--- src/rtl/deserialize.sv ---
// Serial-in/parallel-out receiver: assembles WIDTH-bit words from a load/shift serial link
// and hands them to a parallel consumer through a one-entry valid/ready buffer.
module deserialize #(
    parameter int unsigned WIDTH     = 4,
    parameter bit          MSB_FIRST = 1'b1,
    localparam int unsigned CW       = $clog2(WIDTH)
) (
    input  logic             clock,
    input  logic             reset,
    input  logic             load_shift,
    input  logic             serial_in,
    output logic [WIDTH-1:0] data_out,
    output logic             data_valid,
    input  logic             data_ready,
    output logic [CW-1:0]    bit_count,
    output logic             partial_drop,
    output logic             overflow
);

    localparam logic [CW-1:0] LastBit = CW'(WIDTH - 1);

    logic [WIDTH-1:0] shift_q, shift_d;
    logic [WIDTH-1:0] data_q, data_d;
    logic [CW-1:0]    cnt_q, cnt_d;
    logic             valid_q, valid_d;
    logic             drop_q, drop_d;
    logic             ovf_q, ovf_d;
    logic [WIDTH-1:0] word;
    logic             complete;
    logic             drain;

    always_comb begin
        // Word as it will look once the current bit is shifted in.
        if (MSB_FIRST) begin
            word = {shift_q[WIDTH-2:0], serial_in};
        end else begin
            word = {serial_in, shift_q[WIDTH-1:1]};
        end

        shift_d  = shift_q;
        data_d   = data_q;
        cnt_d    = cnt_q;
        valid_d  = valid_q;
        drop_d   = 1'b0;
        ovf_d    = ovf_q;
        complete = 1'b0;
        drain    = valid_q & data_ready;

        if (load_shift) begin
            cnt_d  = '0;
            drop_d = (cnt_q != '0);
        end else begin
            shift_d = word;
            if (cnt_q == LastBit) begin
                cnt_d    = '0;
                complete = 1'b1;
            end else begin
                cnt_d = cnt_q + CW'(1);
            end
        end

        if (complete) begin
            if (!valid_q || drain) begin
                data_d  = word;
                valid_d = 1'b1;
            end else begin
                ovf_d = 1'b1;
            end
        end else if (drain) begin
            valid_d = 1'b0;
        end
    end

    always_ff @(posedge clock) begin
        if (reset) begin
            shift_q <= '0;
            data_q  <= '0;
            cnt_q   <= '0;
            valid_q <= 1'b0;
            drop_q  <= 1'b0;
            ovf_q   <= 1'b0;
        end else begin
            shift_q <= shift_d;
            data_q  <= data_d;
            cnt_q   <= cnt_d;
            valid_q <= valid_d;
            drop_q  <= drop_d;
            ovf_q   <= ovf_d;
        end
    end

    assign data_out     = data_q;
    assign data_valid   = valid_q;
    assign bit_count    = cnt_q;
    assign partial_drop = drop_q;
    assign overflow     = ovf_q;

endmodule

--- config.mk ---
export PLATFORM = ihp-sg13g2
export DESIGN_NAME = deserialize
export DESIGN_NICKNAME = d
export VERILOG_FILES = /design/src/rtl/deserialize.sv
export SDC_FILE = /design/constraint.sdc
export NUM_CORES = 1
export LEC_CHECK = 0
export ABC_CLOCK_PERIOD_IN_PS = 2200
export BUFFER_PORTS_ARGS = -buffer_cell sg13g2_buf_2
export CORE_AREA = 17 17 80 83
export CTS_CLUSTER_SIZE = 5
export DETAILED_ROUTE_END_ITERATION = 8
export DIE_AREA = 0 0 97 100
export GPL_ROUTABILITY_DRIVEN = 0
export PLACE_DENSITY_LB_ADDON = 0.3
export REMOVE_ABC_BUFFERS = 1
export SLEW_MARGIN = 20
export SYNTH_ARGS = -nofsm -noshare
export SYNTH_HDL_FRONTEND = slang
export SYNTH_SLANG_ARGS = --single-unit
--- constraint.sdc ---
create_clock -name clock -period 2.2 [get_ports clock]
set_input_delay 0.22 -clock clock [delete_from_list [all_inputs] [get_ports clock]]
set_output_delay 0.22 -clock clock [all_outputs]
set_load 0.02 [all_outputs]
==> flow_metrics.env, run 1 <==
export IMPL_status="completed"
export IMPL_cts_num_sinks=12
export IMPL_yosys_warnings=1
export IMPL_syn_avg_cell_area_um2=19.6
export IMPL_fin_crit_sh=0.385
export IMPL_cts_resized=0
export IMPL_ys_top_cells_by_area="dfrbpq_1, nor2b_1, mux2_1, nand2_1, a21oi_1"
export IMPL_tritoncts="done"
export IMPL_peakVddDrop_uv=1290
export IMPL_diodes=0
export IMPL_hold_viol_final=0
export IMPL_grt_setup_unrepaired="false"
export IMPL_drv_fanout=0
export IMPL_grt_usage=0.0225
export IMPL_nNetsFinal=83
export IMPL_reg2reg_from="bit_count[0]"
export IMPL_first_global_vias=384
export IMPL_path_clk_slew_ns=0.07
export IMPL_cts_made_buffers=3
export IMPL_drt_antenna_violating_nets=0
export IMPL_r2r_end="data_out[1]"
export IMPL_cp_slowest_cell="dfrbpq_1"
export IMPL_start_util=0.249
export IMPL_whs_path_depth=2
export IMPL_hold_buffers=0
export IMPL_cpPeakStageDelay_ns=0.24
export IMPL_vias_per_cell=4.92
export IMPL_rows=16
export IMPL_area_delta_synth_final_pct=24.7
export IMPL_critPathKind="reg2reg"
export IMPL_fp_dieW_um=97
export IMPL_critPathMaxFanout=5
export IMPL_setup_viol=0
export IMPL_hpwl_mm=1.16
export IMPL_required_ns=2.26
export IMPL_critPathBufInv=0
export IMPL_r2r_slack_ns=1.35
export IMPL_root_buffer="buf_2"
export IMPL_core_area_um2=3770
export IMPL_powerDensity_nw_per_um2=331
export IMPL_clk_latency_ns=0.17
export IMPL_multi_input_area_um2=327
export IMPL_gr_total_overflow=0
export IMPL_ys_ff_latch=12
export IMPL_drive_above_1_share=0.224
export IMPL_dieArea_um2=9700
export IMPL_hold_path_class="in2reg"
export IMPL_hold_end="bit_count[1]"
export IMPL_synth_distinct_cells=15
export IMPL_tightest_slew_ns=0.142
export IMPL_vias=374
export IMPL_total_power_uw=388
export IMPL_synth_top_cell_area_share=0.625
export IMPL_slew_headroom=0.943
export IMPL_cts_max_level=1
export IMPL_die_h_um=100
export IMPL_min_period_ns=0.847
export IMPL_rr_worst_depth=3
export IMPL_p_leak_nw=165
export IMPL_drv_cap=0
export IMPL_setup_tns_ns=0
export IMPL_ys_seq_area_frac=0.625
export IMPL_worstHoldStart="load_shift"
export IMPL_io_pins=14
export IMPL_final_common_cell="buf_2"
export IMPL_wl_per_cell_um=18.6
export IMPL_netlist_top_cell_by_area="dfrbpq_1"
export IMPL_slew_violations=0
export IMPL_io_buffers=13
export IMPL_dp_cells=73
export IMPL_synth_area_um2=940
export IMPL_crit_chain="nand3b_1 -> nor2b_2 -> mux2_1"
export IMPL_regArea_um2=588
export IMPL_firstDrtPassIters=4
export IMPL_crit_family="simple AND/OR/NAND/NOR gates"
export IMPL_max_freq_mhz=1180
export IMPL_critPathLaunchType="register"
export IMPL_drtIter0Drc=23
export IMPL_fin_cells=76
export IMPL_drc=0
export IMPL_n_fill_cell=258
export IMPL_cts_buffer_depth=2
export IMPL_antenna_found_initial=0
export IMPL_syn_inst=48
export IMPL_drt_wl_total_mm=1.41
export IMPL_final_cell_mix="buf_2, dfrbpq_1, tiehi"
export IMPL_finClkSkew_ns=0.00319
export IMPL_end_kind="register"
export IMPL_grt_max_degree=9
export IMPL_num_tap_cells=0
export IMPL_grt_pass1_wl_mm=2.23
export IMPL_postCtsSetupBuffers=0
export IMPL_cp_arrival_ns=0.90
metrics by stage:
stage          hold slack [ns]  area [um2]  setup WS, ns   util
2_1_floorplan            0.266        1010          1.36      -
3_3_place_gp             0.293        1140          1.28  0.303
3_5_place_dp             0.301        1140          1.25  0.303
4_1_cts                  0.220        1170          1.34  0.311
5_1_grt                  0.217        1170          1.29  0.311
6_report                 0.221        1170          1.35  0.311
state kept, by name, indices dropped and copies added (netlist names):
| signal | cells |
|---|---|
| overflow | 1 |
| data_valid | 1 |
| data_out | 4 |
| shift_q | 3 |
| bit_count | 2 |
| partial_drop | 1 |
power by group:
part	internal, mW	total [mW]	switching [mW]
sequential	0.297	0.299	0.00193
combinational	0.00715	0.0174	0.0102
clock	0.0273	0.0711	0.0436
total	0.332	0.388	0.0558
Yosys cell counts:
cell	number
mux2_1	4
o21ai_1	1
nand3b_1	1
inv_1	2
buf_1	1
dfrbpq_1	12
a21oi_1	4
nor2b_2	1
tiehi	1
nand2b_1	1
nor3_1	3
xnor2_1	1
nor2_1	1
nor2b_1	9
nand2_1	6
worst register-to-register path, delay by kind of cell (launching register included):
family	cells	stage delay, ns
flip-flops	1	0.24
multiplexers	1	0.19
AND/OR/NAND/NOR	2	0.30
metal layers:
layer	up-vias	track usage	wire (um)
Metal1	210	-	-
Metal2	158	0.0575	747
Metal3	6	0.0357	648
Metal4	0	0	19
Metal5	-	0	0
final cells by class:
class / instances / share of cell area
multi-input combinational: 32 / 0.279
tie: 12 / 0.0743
clock buffer: 3 / 0.0232
timing repair buffer: 15 / 0.113
inverter: 2 / 0.00929
sequential: 12 / 0.502
worst max-delay path by stage:
stage	start	to	slack, ns	cells after the start
final	bit_count[0]	data_out[1]	1.35	3
after global routing	bit_count[1]	data_out[1]	1.29	3
after CTS	bit_count[0]	data_out[1]	1.34	3
after detailed placement	load_shift	data_out[1]	1.25	4
after global placement	load_shift	data_out[1]	1.28	4
after floorplan	bit_count[0]	data_out[1]	1.36	3
logic make-up after synthesis:
| logic type | after synthesis | synth area share |
|---|---|---|
| simple gates | 22 | 0.207 |
| xor+xnor | 1 | 0.0154 |
| flops | 12 | 0.625 |
| buf+inv | 3 | 0.0193 |
| compound gates | 5 | 0.0483 |
| other cells | 1 | 0.00772 |
| mux | 4 | 0.0772 |
No activity file was read; power rests on OpenSTA's default activity.
==> run 2: changes to the inputs <==
Settings changed: ABC_CLOCK_PERIOD_IN_PS 2200 to 800.
Clock period 2.2 ns to 0.8 ns, I/O delays scaled along.
==> run 2 against run 1 <==
Critical path type unchanged. Register-to-register slack worse by 1.3 ns. Core utilization increased by 0.77 points. Die area stayed put. Largest cell class unchanged. Via count rose by 1.3%. Worst hold slack lost 0.13 ns. Cell area grew 2.5%. Non-clock buffer count rose by 4. Final cell count up 5.3%. Sequential share of layout area is 1.2 points lower. Sequential power increased to 2.7 times the previous value. Clock skew shrank 0.00059 ns.
==> flow_metrics.env, run 2 (synthesis results as in run 1) <==
export IMPL_finClkSkew_ns=0.00260
export IMPL_tightest_slew_ns=0.162
export IMPL_cts_made_buffers=3
export IMPL_clkPwrFrac=0.180
export IMPL_dieArea_um2=9700
export IMPL_largest_reg_flops=4
export IMPL_cp_slowest_cell="dfrbpq_1"
export IMPL_num_tap_cells=0
export IMPL_fin_crit_sh=0.921
export IMPL_diodes=0
export IMPL_cpPeakStageDelay_ns=0.20
export IMPL_p_leak_nw=164
export IMPL_cts_max_level=1
export IMPL_area_delta_synth_final_pct=27.8
export IMPL_powerDensity_nw_per_um2=887
export IMPL_io_buffers=13
export IMPL_peakVddDrop_uv=5390
export IMPL_crit_chain="nand3b_1 -> nor2b_2 -> mux2_1"
export IMPL_nNetsFinal=87
export IMPL_reg2reg_from="bit_count[1]"
export IMPL_core_area_um2=3770
export IMPL_drt_wl_total_mm=1.46
export IMPL_grt_setup_unrepaired="true"
export IMPL_grt_pass1_wl_mm=2.39
export IMPL_cts_buffer_depth=2
export IMPL_grt_usage=0.0241
export IMPL_firstDrtPassIters=2
export IMPL_io_pins=14
export IMPL_die_h_um=100
export IMPL_drt_antenna_violating_nets=0
export IMPL_critPathBufInv=0
export IMPL_cts_num_sinks=12
export IMPL_rows=16
export IMPL_p_sw_uw=151
export IMPL_setup_viol=0
export IMPL_r2r_end="data_out[3]"
export IMPL_critPathLaunchType="register"
export IMPL_hold_viol_final=0
export IMPL_p_sw_frac=0.142
export IMPL_cp_arrival_ns=0.79
export IMPL_hpwl_mm=1.18
export IMPL_path_clk_slew_ns=0.07
export IMPL_r2r_slack_ns=0.06
export IMPL_postPlaceCellArea_um2=1170
export IMPL_drv_fanout=0
export IMPL_final_cell_mix="buf_2, dfrbpq_1, tiehi"
export IMPL_hold_buffers=0
export IMPL_slew_violations=0
export IMPL_tritoncts="done"
export IMPL_design_area_um2=1200
export IMPL_p_seq_frac=0.771
export IMPL_slew_headroom=0.935
export IMPL_drv_cap=0
export IMPL_antenna_found_initial=0
export IMPL_end_kind="register"
export IMPL_hold_slack_ns=0.0898
export IMPL_wl_per_cell_um=18.2
export IMPL_postCtsSetupBuffers=0
export IMPL_grt_max_degree=9
export IMPL_place_ws_ns=0.0747
export IMPL_vias=379
export IMPL_drtIter0Drc=21
export IMPL_vias_per_cell=4.74
export IMPL_hold_end="shift_q[0]"
export IMPL_drive_above_1_share=0.213
export IMPL_gr_total_overflow=0
export IMPL_root_buffer="buf_2"
export IMPL_start_util=0.249
export IMPL_first_global_vias=434
export IMPL_clk_latency_ns=0.16
export IMPL_worstHoldStart="serial_in"
export IMPL_hold_path_class="in2reg"
export IMPL_final_common_cell="buf_2"
export IMPL_required_ns=0.86
export IMPL_whs_path_depth=3
export IMPL_crit_family="simple AND/OR/NAND/NOR gates"
export IMPL_rr_worst_depth=3
export IMPL_critPathMaxFanout=4
export IMPL_critPathKind="reg2reg"
export IMPL_max_freq_mhz=1360
export IMPL_fp_dieW_um=97
export IMPL_drc=0
export IMPL_min_period_ns=0.737
export IMPL_p_int_uw=914
export IMPL_layout_setup_ws_ns=0.0631
export IMPL_setup_tns_ns=0
export IMPL_status="completed"
export IMPL_pwr_share_comb=0.050
-- run 2: changes by cell type in the layout (fill, tap and decap cells not counted), sizes merged --
| cell | delta |
|---|---|
| buf | +4 |
-- run 2: layout make-up --
cell class | count | area (um2)
timing repair buffer | 19 | 161
sequential | 12 | 588
fill | 259 | 2570
tie | 12 | 87.1
inverter | 2 | 10.9
clock buffer | 3 | 27.2
multi-input combinational | 32 | 327
-- run 2: what timing repair did --
action                     CTS  global route
hold endpoints to repair     0             0
setup endpoints to repair    0             1
resized for setup            0             0
-- run 2: stage by stage --
stage	cells	utilization	total power [mW]
2_1_floorplan	58	-	0.861
3_3_place_gp	77	0.311	0.889
3_5_place_dp	77	0.311	0.890
4_1_cts	80	0.318	1.08
5_1_grt	80	0.318	1.11
6_report	80	0.318	1.06
-- run 2: power groups by stage --
stage | sequential, mW | clock (mW) | combinational, mW
floorplan | 0.841 | 0 | 0.0201
global placement | 0.836 | 0 | 0.0529
detailed placement | 0.836 | 0 | 0.0533
CTS | 0.819 | 0.203 | 0.0535
global route | 0.817 | 0.229 | 0.0608
finish | 0.821 | 0.191 | 0.0530
-- run 2: worst reg2reg max path, stage by stage (launching register included) --
cell and delay (ns):
dfrbpq_1 0.20, nand3b_1 0.12, nor2b_2 0.13, mux2_1 0.18
-- run 2: routing by layer --
metal,up-vias,global-route usage,wire [um]
Metal5,-,0,0
Metal1,218,-,-
Metal3,2,0.0403,658
Metal2,159,0.0586,796
Metal4,0,0,5
-- run 2: how the worst max path moves through the flow --
stage               cells past startpoint          end          from  slack [ns]
floorplan                               3  data_out[1]  bit_count[0]       -0.04
global placement                        3  data_out[1]  bit_count[1]        0.08
detailed placement                      3  data_out[1]  bit_count[1]        0.07
CTS                                     3  data_out[3]  bit_count[1]        0.05
global route                            3  data_out[1]  bit_count[0]      -0.001
finish                                  3  data_out[3]  bit_count[1]        0.06
==> run 3: changes to the inputs <==
Settings changed: ABC_CLOCK_PERIOD_IN_PS 800 to 950, CAP_MARGIN set to 40, GPL_ROUTABILITY_DRIVEN 0 to not set.
Clock period 0.8 ns to 0.95 ns, I/O delays scaled along.
==> run 3 against run 2 <==
Global-route usage is 0.12 points lower. Clock skew is 0.0047 ns higher. Via count decreased by 0.79%. Critical endpoint is now data_out[1]. Flip-flop and latch count did not move. Critical path depth unchanged. Maximum frequency is 12% lower. Final cell count decreased by 3.8%. Register-to-register slack improved by 0.05 ns. Wire length fell by 0.48%. Largest cell class unchanged.
==> flow_metrics.env, run 3 (synthesis results as in run 1) <==
export IMPL_design_area_um2=1180
export IMPL_grt_pass1_wl_mm=2.28
export IMPL_cts_resized=0
export IMPL_cts_max_level=1
export IMPL_p_leak_nw=164
export IMPL_slew_headroom=0.943
export IMPL_root_buffer="buf_2"
export IMPL_critPathMaxFanout=5
export IMPL_end_kind="register"
export IMPL_firstDrtPassIters=2
export IMPL_vias_per_cell=4.88
export IMPL_drive_above_1_share=0.221
export IMPL_drt_antenna_violating_nets=0
export IMPL_wl_metal3_um=622
export IMPL_diodes=0
export IMPL_wl_metal4_um=20
export IMPL_grt_max_degree=9
export IMPL_wl_metal2_um=809
export IMPL_drt_wl_total_mm=1.45
export IMPL_fp_dieW_um=97
export IMPL_die_h_um=100
export IMPL_max_freq_mhz=1200
export IMPL_wl_per_cell_um=18.9
export IMPL_postCtsSetupBuffers=0
export IMPL_cp_arrival_ns=0.90
export IMPL_gp_congestion=0.436
export IMPL_layout_setup_ws_ns=0.115
export IMPL_grt_usage=0.0228
export IMPL_drv_cap=0
export IMPL_tritoncts="done"
export IMPL_final_cell_mix="buf_2, dfrbpq_1, tiehi"
export IMPL_postPlaceCellArea_um2=1150
export IMPL_place_ws_ns=0.112
export IMPL_hold_viol_final=0
export IMPL_fin_cells=77
export IMPL_clk_latency_ns=0.17
export IMPL_hold_slack_ns=0.0953
export IMPL_final_common_cell="buf_2"
export IMPL_status="completed"
export IMPL_dieArea_um2=9700
export IMPL_path_clk_slew_ns=0.07
export IMPL_grt_setup_unrepaired="false"
export IMPL_vias=376
export IMPL_nNetsFinal=84
export IMPL_core_area_um2=3770
export IMPL_tightest_slew_ns=0.142
export IMPL_setup_tns_ns=0
export IMPL_drtIter0Drc=18
export IMPL_drv_fanout=0
export IMPL_critPathLaunchType="register"
export IMPL_num_tap_cells=0
export IMPL_final_core_util=0.313
export IMPL_total_power_uw=897
export IMPL_fin_crit_sh=0.879
export IMPL_slew_violations=0
export IMPL_peakVddDrop_uv=3550
export IMPL_cts_made_buffers=3
export IMPL_hold_path_class="in2reg"
export IMPL_area_delta_synth_final_pct=25.5
export IMPL_powerDensity_nw_per_um2=760
export IMPL_cts_buffer_depth=2
export IMPL_io_buffers=13
export IMPL_required_ns=1.01
export IMPL_start_util=0.249
export IMPL_hold_buffers=0
export IMPL_min_period_ns=0.835
export IMPL_r2r_slack_ns=0.12
export IMPL_finClkSkew_ns=0.00728
export IMPL_gr_total_overflow=0
export IMPL_io_pins=14
export IMPL_cts_num_sinks=12
export IMPL_rows=16
export IMPL_antenna_found_initial=0
export IMPL_critPathKind="reg2reg"
export IMPL_first_global_vias=406
export IMPL_drc=0
export IMPL_dp_cells=74
export IMPL_setup_viol=0
export IMPL_largest_reg_flops=4
==> run 3: cell types whose count changed in the layout (fill, tap and decap cells not counted) <==
| cell | before | now |
|---|---|---|
| buf_1 | 6 | 3 |
==> run 3: final cells by class <==
type                    instances  area, um2
clock buffers                   3       27.2
fillers                       259       2590
inverters                       2       10.9
multi-input cells              32        327
flip-flops and latches         12        588
tie cells                      12       87.1
repair buffers                 16        140
==> run 3: path summary, 6_finish.rpt <==
check / cells past startpoint / from / end
max: 3 / bit_count[0] / data_out[1]
min: 3 / serial_in / shift_q[0]
max reg2reg: 3 / bit_count[0] / data_out[1]
min reg2reg: 2 / shift_q[2] / shift_q[2]
==> run 3: worst max-delay path, cell delays in order, from the launching register on <==
cell	delay [ns]
dfrbpq_1	0.24
nand3b_1	0.17
nor2b_2	0.14
mux2_1	0.19
==> run 3: power breakdown <==
group,internal [mW],total [mW],switching (mW)
Combinational,0.0172,0.0415,0.0243
Sequential,0.688,0.693,0.00449
Clock,0.0632,0.163,0.0992
==> run 3: layer usage <==
| layer | track usage | vias up | share of wire |
|---|---|---|---|
| Metal4 | 0 | 0 | 0.014 |
| Metal2 | 0.0613 | 160 | 0.56 |
| Metal3 | 0.0342 | 4 | 0.43 |
| Metal5 | 0 | - | 0 |
| Metal1 | - | 212 | - |
